This design was run with a modified .lib file in place of the original IHP SG13G2 PDK's. Gate delays, capacitances and power were changed (see the excerpt below), so these are not the results of the original IHP SG13G2. The PDK's .lef, .gds and wire RC files are unchanged.

--- config.mk ---
export PLATFORM = ihp-sg13g2
export DESIGN_NAME = io_uart_tx_flat
export DESIGN_NICKNAME = d
export VERILOG_FILES = /design/src/rtl/io_uart_tx_pkg.sv /design/src/rtl/io_uart_tx_if.sv /design/src/rtl/io_sync_fifo.sv /design/src/rtl/io_uart_tx.sv /design/src/flat_wrapper.sv
export SDC_FILE = /design/constraint.sdc
export NUM_CORES = 1
export LEC_CHECK = 0
export BUFFER_PORTS_ARGS = -buffer_cell sg13g2_buf_2
export CAP_MARGIN = 0
export CORE_MARGIN = 30
export CORE_UTILIZATION = 57
export DETAILED_ROUTE_END_ITERATION = 10
export GPL_TIMING_DRIVEN = 1
export LIB_FILES = /design/modified/sg13g2_stdcell_typ_1p20V_25C.lib
export PLACE_DENSITY = 0.82
export RECOVER_POWER = 25
export SYNTH_ARGS = -nofsm -noshare
export SYNTH_HDL_FRONTEND = slang
export SYNTH_SLANG_ARGS = --single-unit
--- constraint.sdc ---
create_clock -name clock -period 1.9 [get_ports clock]
set_input_delay 0.285 -clock clock [delete_from_list [all_inputs] [get_ports clock]]
set_output_delay 0.285 -clock clock [all_outputs]
set_load 0.1 [all_outputs]
--- src/rtl/io_uart_tx_pkg.sv ---
// io_uart_tx_pkg: shared definitions for the memory-mapped UART transmitter.
//   - register word addresses (addr[7:2])
//   - STATUS bit positions
//   - transmit FSM state enum
package io_uart_tx_pkg;

  // Word addresses decoded from addr[7:2]
  localparam logic [5:0] UART_DATA = 6'h30;  // byte 0xC0
  localparam logic [5:0] UART_STAT = 6'h31;  // byte 0xC4
  localparam logic [5:0] UART_DIV  = 6'h32;  // byte 0xC8

  // STATUS register bit positions
  localparam int STAT_BUSY    = 0;
  localparam int STAT_FULL    = 1;
  localparam int STAT_EMPTY   = 2;
  localparam int STAT_OVF     = 3;
  localparam int STAT_CNT_LSB = 4;  // count occupies [7:4]

  typedef enum logic [1:0] {
    IDLE  = 2'd0,
    START = 2'd1,
    DATA  = 2'd2,
    STOP  = 2'd3
  } tx_state_t;

endpackage

--- src/rtl/io_uart_tx_if.sv ---
// io_uart_tx_if: I/O store/read port between the data-memory stage and the UART.
//   addr   : byte address, only addr[7:2] is decoded by the UART
//   datain : store data
//   we     : write strobe, already qualified to the I/O space
//   rdata  : combinational read data for addr
// Handshake: there is no valid/ready pair. A write is a single-cycle strobe;
// when we=1 at a rising clock edge the store is taken in that edge, always,
// with no back-pressure. Reads are combinational with no wait states.
interface io_uart_tx_if;
  logic [31:0] addr;
  logic [31:0] datain;
  logic        we;
  logic [31:0] rdata;

  modport master (output addr, output datain, output we, input rdata);
  modport slave  (input addr, input datain, input we, output rdata);
endinterface

--- src/rtl/io_sync_fifo.sv ---
// io_sync_fifo: single-clock FIFO with occupancy count.
//   clk, rst   : clock, asynchronous active-high reset
//   i_push     : write i_data (dropped when full unless i_pop is also accepted)
//   i_data     : write data
//   i_pop      : advance read pointer (ignored when empty)
//   o_data     : head entry (valid when !o_empty)
//   o_full     : DEPTH entries held
//   o_empty    : no entries held
//   o_count    : number of entries held
module io_sync_fifo #(
  parameter int WIDTH = 8,
  parameter int DEPTH = 4
) (
  input  logic                       clk,
  input  logic                       rst,
  input  logic                       i_push,
  input  logic [WIDTH-1:0]           i_data,
  input  logic                       i_pop,
  output logic [WIDTH-1:0]           o_data,
  output logic                       o_full,
  output logic                       o_empty,
  output logic [$clog2(DEPTH+1)-1:0] o_count
);
  localparam int PTR_W = $clog2(DEPTH);
  localparam int CNT_W = $clog2(DEPTH+1);

  logic [WIDTH-1:0] r_mem [DEPTH];
  logic [PTR_W-1:0] r_wr_ptr;
  logic [PTR_W-1:0] r_rd_ptr;
  logic [CNT_W-1:0] r_count;
  logic             w_push_ok;
  logic             w_pop_ok;

  assign o_full  = (r_count == CNT_W'(DEPTH));
  assign o_empty = (r_count == '0);
  assign o_count = r_count;
  assign o_data  = r_mem[r_rd_ptr];

  // A pop in the same cycle frees the slot, so a push on full is still taken.
  assign w_pop_ok  = i_pop && !o_empty;
  assign w_push_ok = i_push && (!o_full || w_pop_ok);

  always_ff @(posedge clk) begin
    if (w_push_ok) r_mem[r_wr_ptr] <= i_data;
  end

  // DEPTH is a power of two, so the pointers wrap by natural overflow.
  always_ff @(posedge clk or posedge rst) begin
    if (rst) begin
      r_wr_ptr <= '0;
      r_rd_ptr <= '0;
      r_count  <= '0;
    end else begin
      if (w_push_ok) r_wr_ptr <= r_wr_ptr + PTR_W'(1);
      if (w_pop_ok)  r_rd_ptr <= r_rd_ptr + PTR_W'(1);
      case ({w_push_ok, w_pop_ok})
        2'b10:   r_count <= r_count + CNT_W'(1);
        2'b01:   r_count <= r_count - CNT_W'(1);
        default: r_count <= r_count;
      endcase
    end
  end
endmodule

--- src/rtl/io_uart_tx.sv ---
// io_uart_tx: memory-mapped 8N1 UART transmitter in the I/O space.
//   clock, reset : clock, asynchronous active-high reset
//   bus          : I/O store/read port (addr, datain, we in; rdata out)
//   txd          : serial output, idle high
//   o_dbg_state  : current transmit FSM state
// Registers (addr[7:2]): DATA 0x30 (write pushes byte, reads 0),
// STATUS 0x31 (busy/full/empty/overflow/count, write bit3=1 clears overflow),
// DIV 0x32 (clocks per bit, 0 acts as 1).
module io_uart_tx
  import io_uart_tx_pkg::*;
#(
  parameter int DEPTH       = 4,
  parameter int DIV_W       = 16,
  parameter int DEFAULT_DIV = 434
) (
  input  logic               clock,
  input  logic               reset,
  io_uart_tx_if.slave        bus,
  output logic               txd,
  output tx_state_t          o_dbg_state
);
  localparam int CNT_W = $clog2(DEPTH+1);

  logic [5:0]       w_word;
  logic             w_wr_data;
  logic             w_wr_stat;
  logic             w_wr_div;
  logic             w_pop;
  logic [7:0]       w_fifo_data;
  logic             w_full;
  logic             w_empty;
  logic [CNT_W-1:0] w_count;
  logic [DIV_W-1:0] w_div_eff;
  logic             w_bit_end;
  logic [31:0]      w_status;
  logic [31:0]      w_rdata;
  logic             w_unused;

  tx_state_t        r_state;
  logic [7:0]       r_shift;
  logic [2:0]       r_idx;
  logic [DIV_W-1:0] r_cnt;
  logic [DIV_W-1:0] r_reload;
  logic [DIV_W-1:0] r_div;
  logic             r_ovf;
  logic             r_txd;

  assign w_word    = bus.addr[7:2];
  assign w_wr_data = bus.we && (w_word == UART_DATA);
  assign w_wr_stat = bus.we && (w_word == UART_STAT);
  assign w_wr_div  = bus.we && (w_word == UART_DIV);
  assign w_pop     = (r_state == IDLE) && !w_empty;
  assign w_div_eff = (r_div == '0) ? DIV_W'(1) : r_div;
  assign w_bit_end = (r_cnt == '0);
  // Only addr[7:2] and a few datain bits matter; the rest are don't-care.
  assign w_unused  = ^{bus.addr, bus.datain};

  io_sync_fifo #(.WIDTH(8), .DEPTH(DEPTH)) u_fifo (
    .clk     (clock),
    .rst     (reset),
    .i_push  (w_wr_data),
    .i_data  (bus.datain[7:0]),
    .i_pop   (w_pop),
    .o_data  (w_fifo_data),
    .o_full  (w_full),
    .o_empty (w_empty),
    .o_count (w_count)
  );

  // Overflow set wins over a clear in the same cycle so a drop is never lost.
  always_ff @(posedge clock or posedge reset) begin
    if (reset) begin
      r_ovf <= 1'b0;
      r_div <= DIV_W'(DEFAULT_DIV);
    end else begin
      if (w_wr_data && w_full && !w_pop)          r_ovf <= 1'b1;
      else if (w_wr_stat && bus.datain[STAT_OVF]) r_ovf <= 1'b0;
      if (w_wr_div) r_div <= bus.datain[DIV_W-1:0];
    end
  end

  // Transmit FSM. r_reload is captured at the pop so DIV writes mid-frame
  // only take effect on the next frame.
  always_ff @(posedge clock or posedge reset) begin
    if (reset) begin
      r_state  <= IDLE;
      r_shift  <= '0;
      r_idx    <= '0;
      r_cnt    <= '0;
      r_reload <= '0;
      r_txd    <= 1'b1;
    end else begin
      case (r_state)
        IDLE: begin
          r_txd <= 1'b1;
          if (w_pop) begin
            r_shift  <= w_fifo_data;
            r_reload <= w_div_eff;
            r_cnt    <= w_div_eff - DIV_W'(1);
            r_txd    <= 1'b0;
            r_state  <= START;
          end
        end
        START: begin
          if (w_bit_end) begin
            r_state <= DATA;
            r_idx   <= '0;
            r_txd   <= r_shift[0];
            r_cnt   <= r_reload - DIV_W'(1);
          end else begin
            r_cnt <= r_cnt - DIV_W'(1);
          end
        end
        DATA: begin
          if (w_bit_end) begin
            r_cnt <= r_reload - DIV_W'(1);
            if (r_idx == 3'd7) begin
              r_state <= STOP;
              r_txd   <= 1'b1;
            end else begin
              // Next bit is shift[1] before the shift lands.
              r_shift <= r_shift >> 1;
              r_txd   <= r_shift[1];
              r_idx   <= r_idx + 3'd1;
            end
          end else begin
            r_cnt <= r_cnt - DIV_W'(1);
          end
        end
        STOP: begin
          if (w_bit_end) begin
            r_state <= IDLE;
            r_txd   <= 1'b1;
          end else begin
            r_cnt <= r_cnt - DIV_W'(1);
          end
        end
        default: begin
          r_state <= IDLE;
          r_txd   <= 1'b1;
        end
      endcase
    end
  end

  // Count field is 4 bits wide; DEPTH up to 8 fits without truncation.
  always_comb begin
    w_status                             = '0;
    w_status[STAT_BUSY]                  = (r_state != IDLE);
    w_status[STAT_FULL]                  = w_full;
    w_status[STAT_EMPTY]                 = w_empty;
    w_status[STAT_OVF]                   = r_ovf;
    w_status[STAT_CNT_LSB+3:STAT_CNT_LSB] = 4'(w_count);
  end

  always_comb begin
    w_rdata = '0;
    case (w_word)
      UART_STAT: w_rdata = w_status;
      UART_DIV:  w_rdata = 32'(r_div);
      default:   w_rdata = '0;
    endcase
  end

  assign bus.rdata   = w_rdata;
  assign txd         = r_txd;
  assign o_dbg_state = r_state;
endmodule

--- src/flat_wrapper.sv ---
// flat-port wrapper written by rule: the top's interface ports become plain ports
module io_uart_tx_flat import io_uart_tx_pkg::*;
#(
  parameter int DEPTH       = 4,
  parameter int DIV_W       = 16,
  parameter int DEFAULT_DIV = 434
)
  (clock, reset, txd, o_dbg_state, bus_addr, bus_datain, bus_we, bus_rdata);
  io_uart_tx_if bus_i ();
  input  logic clock;
  input  logic reset;
  output logic txd;
  output tx_state_t o_dbg_state;
  input wire logic [$bits(bus_i.addr)-1:0] bus_addr;
  input wire logic [$bits(bus_i.datain)-1:0] bus_datain;
  input wire logic [$bits(bus_i.we)-1:0] bus_we;
  output wire logic [$bits(bus_i.rdata)-1:0] bus_rdata;
  assign bus_i.addr = bus_addr;
  assign bus_i.datain = bus_datain;
  assign bus_i.we = bus_we;
  assign bus_rdata = bus_i.rdata;
  io_uart_tx #(.DEPTH(DEPTH), .DIV_W(DIV_W), .DEFAULT_DIV(DEFAULT_DIV)) u_core (.clock(clock), .reset(reset), .bus(bus_i), .txd(txd), .o_dbg_state(o_dbg_state));
endmodule
--- ihp-sg13g2_excerpts/config.mk ---
# Some lines of ihp-sg13g2/config.mk
# The design's config.mk overrides what is set with ?=.
export DONT_USE_CELLS += \
sg13g2_lgcp_1 \
sg13g2_sighold \
sg13g2_slgcp_1 \
sg13g2_dfrbp_2
export IO_PLACER_V ?= Metal2
export IO_PLACER_H ?= Metal3
export MIN_ROUTING_LAYER    ?= Metal2
export MAX_ROUTING_LAYER    ?= Metal5
--- ihp-sg13g2_excerpts/tech.lef ---
# Some lines of ihp-sg13g2/lef/sg13g2_tech.lef
LAYER Metal2
  TYPE ROUTING ;
  DIRECTION VERTICAL ;
  PITCH 0.48 ;
  WIDTH 0.20 ;
END Metal2
LAYER Metal3
  TYPE ROUTING ;
  DIRECTION HORIZONTAL ;
  PITCH 0.42 ;
  WIDTH 0.20 ;
END Metal3
LAYER Metal4
  TYPE ROUTING ;
  DIRECTION VERTICAL ;
  PITCH 0.48 ;
  WIDTH 0.20 ;
END Metal4
LAYER Metal5
  TYPE ROUTING ;
  DIRECTION HORIZONTAL ;
  PITCH 0.42 ;
  WIDTH 0.20 ;
END Metal5
# Some lines of ihp-sg13g2/lef/sg13g2_stdcell.lef
SITE CoreSite
  CLASS CORE ;
  SIZE 0.48 BY 3.78 ;
END CoreSite
--- ihp-sg13g2_excerpts/setRC.tcl ---
# Some lines of ihp-sg13g2/setRC.tcl
# Resistance in kohm and capacitance in pF, per um of wire. Final timing uses extracted values instead.
set_layer_rc -layer Metal2 -resistance 2.53519E-03 -capacitance 1.69121E-04
set_layer_rc -layer Metal3 -resistance 1.54329E-03 -capacitance 1.82832E-04
set_layer_rc -layer Metal4 -resistance 6.31424E-04 -capacitance 1.66454E-04
set_layer_rc -layer Metal5 -resistance 6.84051E-04 -capacitance 8.57431E-05
set_wire_rc -signal -resistance 2.07259E-03 -capacitance 1.73072E-04
set_wire_rc -clock -resistance 2.48603E-03 -capacitance 1.44812E-04
--- ihp-sg13g2_excerpts/modified/cells.lib ---
/* modified .lib (not the original values) */
/* Excerpt of the modified library that the flow read. Cells: for some kinds of gate, the type with
   the most total area after synthesis. Some cells of the worst setup path after synthesis are
   included. Some of that path's arcs have their delay table, with only the index points near the
   path's slews and loads. Further tables are examples, with their first few index points only.
   Everything else is left out. */
/* /design/modified/sg13g2_stdcell_typ_1p20V_25C.lib (modified) */
library (sg13g2_stdcell_typ_1p20V_25C) {
  delay_model : table_lookup;
  capacitive_load_unit (1,pf);
  leakage_power_unit : "1pW";
  time_unit : "1ns";
  voltage_unit : "1V";
  nom_voltage : 1.2;
  power_lut_template (POWER_7x7ds1) {
    variable_1 : input_transition_time;
    variable_2 : total_output_net_capacitance;
  }
  lu_table_template (TIMING_DELAY_7x7ds1) {
    variable_1 : input_net_transition;
    variable_2 : total_output_net_capacitance;
  }
  power_lut_template (passive_POWER_7x1ds1) {
    variable_1 : input_transition_time;
  }
  cell (sg13g2_a21oi_1) {
    area : 9.072;
    cell_leakage_power : 107.608;
    pin (Y) {
      direction : "output";
      function : "!((A1*A2)+B1)";
      timing () {
        related_pin : "A1";
        timing_sense : negative_unate;
        timing_type : combinational;
        cell_rise (TIMING_DELAY_7x7ds1) {
          index_1 ("0.0186, 0.0966");
          index_2 ("0.001, 0.0234, 0.039");
          values ( \
            "0.0445647, 0.169768, 0.255299", \
            "0.0690154, 0.200604, 0.286538" \
          );
        }
      }
    }
    pin (A1) {
      direction : "input";
      capacitance : 0.00418935;
    }
    pin (A2) {
      direction : "input";
      capacitance : 0.00423879;
    }
    pin (B1) {
      direction : "input";
      capacitance : 0.00400082;
    }
  }
  cell (sg13g2_and2_1) {
    area : 9.072;
    cell_leakage_power : 96.327;
    pin (X) {
      direction : "output";
      function : "(A*B)";
      timing () {
        related_pin : "A";
        timing_sense : positive_unate;
        timing_type : combinational;
        cell_rise (TIMING_DELAY_7x7ds1) {
          index_1 ("0.0186, 0.0966, 0.174");
          index_2 ("0.001, 0.0234, 0.039");
          values ( \
            "0.0941424, 0.191816, 0.253875", \
            "0.139852, 0.238908, 0.300858", \
            "0.169848, 0.270077, 0.332348" \
          );
        }
      }
    }
    pin (A) {
      direction : "input";
      capacitance : 0.00366129;
    }
    pin (B) {
      direction : "input";
      capacitance : 0.00365201;
    }
  }
  cell (sg13g2_buf_1) {
    area : 7.2576;
    cell_leakage_power : 108.111;
    pin (X) {
      direction : "output";
      function : "A";
      timing () {
        related_pin : "A";
        timing_sense : positive_unate;
        timing_type : combinational;
        cell_rise (TIMING_DELAY_7x7ds1) {
          index_1 ("0.0186, 0.0966, 0.174");
          index_2 ("0.001, 0.0234, 0.039");
          values ( \
            "0.0596411, 0.138378, 0.190669", \
            "0.0995692, 0.179074, 0.23145", \
            "0.124546, 0.204935, 0.257212" \
          );
        }
      }
    }
    pin (A) {
      direction : "input";
      capacitance : 0.00239919;
    }
  }
  cell (sg13g2_dfrbpq_1) {
    area : 48.9888;
    cell_leakage_power : 530.937;
    pin (Q) {
      direction : "output";
      function : "IQ";
      timing () {
        related_pin : "CLK";
        timing_sense : non_unate;
        timing_type : rising_edge;
        cell_rise (TIMING_DELAY_7x7ds1) {
          index_1 ("0.0186, 0.0966");
          index_2 ("0.001, 0.0234");
          values ( \
            "0.135991, 0.192754", \
            "0.168678, 0.225941" \
          );
        }
      }
    }
    pin (CLK) {
      direction : "input";
      capacitance : 0.00296356;
      internal_power () {
        rise_power (passive_POWER_7x1ds1) {
          index_1 ("0.0186, 0.0966, 0.174");
          values ( \
            "0.00706995, 0.00682272, 0.00683962" \
          );
        }
      }
    }
    pin (D) {
      direction : "input";
      capacitance : 0.00151899;
    }
    pin (RESET_B) {
      direction : "input";
      capacitance : 0.00544273;
    }
    ff (IQ,IQN) {
      clear : "RESET_B'";
      clocked_on : "CLK";
      next_state : "D";
    }
  }
  cell (sg13g2_inv_1) {
    area : 5.4432;
    cell_leakage_power : 48.5125;
    pin (Y) {
      direction : "output";
      function : "!(A)";
      timing () {
        related_pin : "A";
        timing_sense : negative_unate;
        timing_type : combinational;
        cell_rise (TIMING_DELAY_7x7ds1) {
          index_1 ("0.0186, 0.0966, 0.174");
          index_2 ("0.001, 0.0234");
          values ( \
            "0.0185082, 0.0764072", \
            "0.0358501, 0.114641", \
            "0.0445134, 0.144927" \
          );
        }
      }
    }
    pin (A) {
      direction : "input";
      capacitance : 0.00401443;
    }
  }
  cell (sg13g2_mux2_1) {
    area : 18.144;
    cell_leakage_power : 165.047;
    pin (X) {
      direction : "output";
      function : "(!S*A0)+(S*A1)";
      timing () {
        related_pin : "A0";
        timing_sense : positive_unate;
        timing_type : combinational;
        cell_rise (TIMING_DELAY_7x7ds1) {
          index_1 ("0.0186, 0.0966");
          index_2 ("0.001, 0.0234, 0.039");
          values ( \
            "0.0754296, 0.142855, 0.185236", \
            "0.109336, 0.177079, 0.219553" \
          );
        }
      }
      internal_power () {
        related_pin : "S";
        rise_power (POWER_7x7ds1) {
          index_1 ("0.0186, 0.0966");
          index_2 ("0.001, 0.0234, 0.039");
          values ( \
            "0.00735218, 0.00766047, 0.00768274", \
            "0.0072782, 0.00757085, 0.00761816" \
          );
        }
      }
    }
    pin (A0) {
      direction : "input";
      capacitance : 0.00347569;
    }
    pin (A1) {
      direction : "input";
      capacitance : 0.00360576;
    }
    pin (S) {
      direction : "input";
      capacitance : 0.00631289;
    }
  }
  cell (sg13g2_nand2_1) {
    area : 7.2576;
    cell_leakage_power : 79.6207;
    pin (Y) {
      direction : "output";
      function : "!(A*B)";
      timing () {
        related_pin : "B";
        timing_sense : negative_unate;
        timing_type : combinational;
        cell_fall (TIMING_DELAY_7x7ds1) {
          index_1 ("0.0966, 0.174, 0.3294");
          index_2 ("0.001, 0.0234, 0.039");
          values ( \
            "0.0489494, 0.135349, 0.188213", \
            "0.0606564, 0.161014, 0.216482", \
            "0.0757131, 0.203021, 0.265429" \
          );
        }
      }
    }
    pin (A) {
      direction : "input";
      capacitance : 0.00401144;
    }
    pin (B) {
      direction : "input";
      capacitance : 0.00413959;
    }
  }
  cell (sg13g2_nor2_1) {
    area : 7.2576;
    cell_leakage_power : 69.6557;
    pin (Y) {
      direction : "output";
      function : "!(A+B)";
    }
    pin (A) {
      direction : "input";
      capacitance : 0.00386166;
    }
    pin (B) {
      direction : "input";
      capacitance : 0.00370721;
    }
  }
  cell (sg13g2_nor3_1) {
    area : 9.072;
    pin (Y) {
      direction : "output";
      function : "!(A+B+C)";
      timing () {
        related_pin : "C";
        timing_sense : negative_unate;
        timing_type : combinational;
        cell_rise (TIMING_DELAY_7x7ds1) {
          index_1 ("0.0186, 0.0966");
          index_2 ("0.001, 0.0234");
          values ( \
            "0.0461748, 0.214959", \
            "0.0671395, 0.239669" \
          );
        }
      }
    }
    pin (A) {
      direction : "input";
      capacitance : 0.00382394;
    }
    pin (B) {
      direction : "input";
      capacitance : 0.00383827;
    }
    pin (C) {
      direction : "input";
      capacitance : 0.00368143;
    }
  }
  cell (sg13g2_o21ai_1) {
    area : 9.072;
    cell_leakage_power : 84.8488;
    pin (Y) {
      direction : "output";
      function : "!((A1+A2)*B1)";
      timing () {
        related_pin : "A2";
        timing_sense : negative_unate;
        timing_type : combinational;
        cell_rise (TIMING_DELAY_7x7ds1) {
          index_1 ("0.0966, 0.174");
          index_2 ("0.0648, 0.108");
          values ( \
            "0.67688, 1.05088", \
            "0.721332, 1.09533" \
          );
        }
      }
      internal_power () {
        related_pin : "B1";
        rise_power (POWER_7x7ds1) {
          index_1 ("0.0186, 0.0966, 0.174");
          index_2 ("0.001, 0.0234");
          values ( \
            "0.00126008, 0.0016422", \
            "0.00114597, 0.00146658", \
            "0.00125629, 0.00135895" \
          );
        }
      }
    }
    pin (A1) {
      direction : "input";
      capacitance : 0.00364127;
    }
    pin (A2) {
      direction : "input";
      capacitance : 0.00360785;
    }
    pin (B1) {
      direction : "input";
      capacitance : 0.0034664;
    }
  }
  cell (sg13g2_or2_1) {
    area : 9.072;
    pin (X) {
      direction : "output";
      function : "(A+B)";
      timing () {
        related_pin : "A";
        timing_sense : positive_unate;
        timing_type : combinational;
        cell_fall (TIMING_DELAY_7x7ds1) {
          index_1 ("0.0186, 0.0966, 0.174");
          index_2 ("0.001, 0.0234");
          values ( \
            "0.102001, 0.173114", \
            "0.134297, 0.206314", \
            "0.156855, 0.230723" \
          );
        }
      }
    }
    pin (A) {
      direction : "input";
      capacitance : 0.00316;
    }
    pin (B) {
      direction : "input";
      capacitance : 0.00294031;
    }
  }
  cell (sg13g2_or3_1) {
    area : 12.7008;
    cell_leakage_power : 82.9076;
    pin (X) {
      direction : "output";
      function : "(A+B+C)";
    }
    pin (A) {
      direction : "input";
      capacitance : 0.00332061;
    }
    pin (B) {
      direction : "input";
      capacitance : 0.00323537;
    }
    pin (C) {
      direction : "input";
      capacitance : 0.00307594;
    }
  }
  cell (sg13g2_tiehi) {
    area : 7.2576;
    cell_leakage_power : 48.1949;
    pin (L_HI) {
      direction : "output";
      function : "1";
    }
  }
  cell (sg13g2_xnor2_1) {
    area : 14.5152;
    cell_leakage_power : 157.761;
    pin (Y) {
      direction : "output";
      function : "!(A^B)";
      timing () {
        related_pin : "A";
        timing_sense : non_unate;
        timing_type : combinational;
        cell_rise (TIMING_DELAY_7x7ds1) {
          index_1 ("0.0186, 0.0966");
          index_2 ("0.001, 0.0234, 0.039");
          values ( \
            "0.0440608, 0.150996, 0.223841", \
            "0.0663696, 0.177052, 0.250192" \
          );
        }
      }
    }
    pin (A) {
      direction : "input";
      capacitance : 0.00775807;
    }
    pin (B) {
      direction : "input";
      capacitance : 0.00702187;
    }
  }
}
(results with the modified .lib)
# == Cells and area after synthesis, for the excerpt's cell types ==
# synth_cells_by_type
cell,n,area_um2
dfrbpq_1,102,4996.9
mux2_1,54,979.8
o21ai_1,66,598.8
buf_1,49,355.6
nand2_1,48,348.4
a21oi_1,32,290.3
nor2_1,38,275.8
nor3_1,23,208.7
xnor2_1,14,203.2
and2_1,18,163.3
inv_1,24,130.6
or3_1,6,76.2
or2_1,7,63.5
tiehi,1,7.3
types not in the excerpt (22),144,1864.4
total,626,10562.7

# == Slew, load and delay along the worst setup path after synthesis ==
# OpenSTA, ideal clock, no wires.
# synth_path_start
kind,input to output
port_arrival_ns,0.2850
# synth_path_arcs
cell,pins,edge_in_out,input_slew_ns,fanout,output_load_pF,arc_delay_ns
or2_1,A->X,fall->fall,0.0000,3,0.0142,0.1362
nor3_1,C->Y,fall->rise,0.0661,2,0.0080,0.1126
nand2_1,B->Y,rise->fall,0.1205,7,0.0247,0.1476
o21ai_1,A2->Y,fall->rise,0.1261,1,0.1000,0.9986
# synth_path_end
t_arrival_ns,1.6800
required_time_ns,1.6150
setup_slack_ns,-0.0650

(results with the modified .lib)
==> results.ini <==
[finish]
multi_input_area_um2 = 4830
syn_to_final_growth_pct = 9.53
area.sequential_um2 = 5000
nets = 783
drive_gt1_share_pct = 12.3
antenna-diode-count = 0
n_fill_cell = 899
post-route-util_pct = 64.4

[placed_design]
dpl.hpwl_um = 15700
portBuffers = 43
post-place-ws_ns = 0.151
gp_congestion = 0.518

[synthesis]
synth.distinct_cells = 36
synthTopCellsByCount = dfrbpq_1 (102), o21ai_1 (66), mux2_1 (54), buf_1 (49), nand2_1 (48)
seq_area_frac_synth_pct = 47.3
synth_flop_cell = dfrbpq_1
avgSynthCellArea_um2 = 16.9
yosys.area.top_type_share_pct = 47.3
ys_ff_latch = 102
yosysWarnings = 1
synth_cells = 626
syn_area_um2 = 10600
synth_area_leaders = dfrbpq_1 (47%), mux2_1 (9.3%), o21ai_1 (5.7%)
yosysTopAreaCell = dfrbpq_1
yosysMostFrequentCell = dfrbpq_1

[clock_tree]
cts_hold_buf = 0
cts_sinks = 102
cts_tree = built
cts_buffers = 17
post_cts_resized = 0
post-cts-setup-buffer-count = 0
insertion_delay_ns = 0.43
cts_buffer_depth = 2
cts_root_buffer = buf_4
clk_pin_slew_ns = 0.05
htreeDepth = 4

[route]
viasPerCell = 6.62
dr_total_vias = 4792
dr.first_iter.drc_count = 264
routed_wl_um = 20300
drc = 0
wl_per_cell_um = 28.0
drtPass1Iterations = 4
ant_nets = 0

[timing]
rsz0062_at_grt = no
drv_fanout = 1
worst_slew_pin_slew_ns = 0.398
hold_viol = 0
setup_violations = 0
period_share_pct = 92.6
finalSetupTns_ns = 0
timing.final.ws_setup_ns = 0.142
slew_viol_final = 0
slew_headroom_pct = 84.1
fin_skew_ns = 0.00479
period_minus_slack_ns = 1.76
clock.fmax_ghz = 0.569

[power_and_ir_drop]
p_leak_nw = 395
peakVddDrop_mv = 5.17
power_mw = 4.80
pwr_density_cell_nw_per_um2 = 414

[critical_path]
arrival_ns = 1.47
r2r_start = u_core.r_cnt[8]
worst-setup-path-type = in2out
required_ns = 1.62
r2r-end = u_core.r_cnt[11]
endpoint_kind = output pin
start_kind = input pin
path_max_fanout = 6
r2r_cells = 6
rrSetupSlack_ns = 0.17

[min_path]
hold-path-cell-count = 2
min_path_type = in2reg
hold_end = u_core.r_div[8]
hp-start = bus_datain[8]

[run_status]
status = finished with violations
violations = fanout limit

[floorplanning]
row_count = 35
die_w_um = 196
initial_core_util_pct = 58.8
core_area_um2 = 18000
tap_cells = 0
die_h_um = 196
fp.dieArea_um2 = 38500
io_pins = 102

[grt]
grt_pass1_vias = 4784
grt_use_total_pct = 6.95
antenna_found_initial = 0
grt_pass1_wl_um = 31800
grt_max_degree = 17
grt-ovfl-total = 0

[job]
max-cap-violations = 0

how the worst max path moves through the flow:
stage / from / endpoint
floorplan: bus_addr[4] / bus_rdata[1]
global placement: bus_addr[4] / bus_rdata[12]
detailed placement: bus_addr[4] / bus_rdata[11]
CTS: bus_addr[4] / bus_rdata[11]
global route: u_core.r_cnt[8] / u_core.r_cnt[14]
finish: bus_addr[4] / bus_rdata[12]
layer usage:
| metal | up-vias | wire length [um] | track usage [%] |
|---|---|---|---|
| Metal2 | 2233 | 10500 | 17.4 |
| Metal1 | 2410 | - | - |
| Metal3 | 147 | 9010 | 11.0 |
| Metal4 | 2 | 775 | 0.0908 |
| Metal5 | - | 15 | 0 |
layout by cell type, fill, tap and decap left out, types with 2 or more instances in the layout:
| cell type | instances |
|---|---|
| a21o_1 | 3 |
| a21oi_1 | 32 |
| a221oi_1 | 7 |
| a22oi_1 | 20 |
| and2_1 | 18 |
| and4_1 | 2 |
| buf_1 | 44 |
| buf_2 | 61 |
| buf_8 | 16 |
| dfrbpq_1 | 102 |
| inv_1 | 24 |
| mux2_1 | 54 |
| mux4_1 | 8 |
| nand2_1 | 47 |
| nand2b_1 | 17 |
| nand3_1 | 17 |
| nand3b_1 | 7 |
| nand4_1 | 8 |
| nor2_1 | 38 |
| nor2b_1 | 4 |
| nor3_1 | 22 |
| nor3_2 | 3 |
| nor4_1 | 13 |
| nor4_2 | 4 |
| o21ai_1 | 66 |
| or2_1 | 7 |
| or3_1 | 6 |
| or4_1 | 3 |
| tiehi | 32 |
| tielo | 16 |
| xnor2_1 | 14 |
| xor2_1 | 4 |
area by class of cell:
class	instances	share of cell area (%)
clock buffers	27	4.17
inverters	24	1.13
multi-input cells	428	41.7
flip-flops and latches	102	43.2
tie cells	48	3.01
repair buffers	95	6.76
critical path, cell delays in order:
cell	delay, ns
buf_2	0.07
or2_1	0.16
nor3_2	0.11
and2_1	0.18
buf_1	0.21
and2_1	0.19
buf_2	0.27
flip-flops by register name, summed over array words and instances, names as in the netlist, 2 cells and up:
| name | cells |
|---|---|
| u_core.r_reload | 16 |
| u_core.u_fifo.r_mem | 32 |
| u_core.r_shift | 8 |
| u_core.u_fifo.o_count | 3 |
| u_core.r_idx | 3 |
| u_core.r_cnt | 16 |
| u_core.o_dbg_state | 2 |
| u_core.r_div | 16 |
| u_core.u_fifo.r_rd_ptr | 2 |
| u_core.u_fifo.r_wr_ptr | 2 |
power by group:
part           switching (mW)  internal (mW)
Clock                   0.567          0.683
Combinational           0.665          0.386
Sequential              0.332           2.16
metrics by stage:
step	std cells	hold slack (ns)	instance area, um2
final	724	0.0259	11600
after global routing	724	0.00423	11600
after CTS	724	0.00928	11600
after detailed placement	697	0.266	11100
after global placement	697	0.252	11100
after floorplan	672	0.241	10900
cell families after synthesis:
group / after synthesis / share of synthesized area [%]
compound gates: 128 / 11.8
xor+xnor: 18 / 2.47
buf+inv: 94 / 6.94
mux: 62 / 12.2
other cells: 2 / 0.137
simple gates: 220 / 19.2
flops: 102 / 47.3
Power figures use the tool's default switching activity.
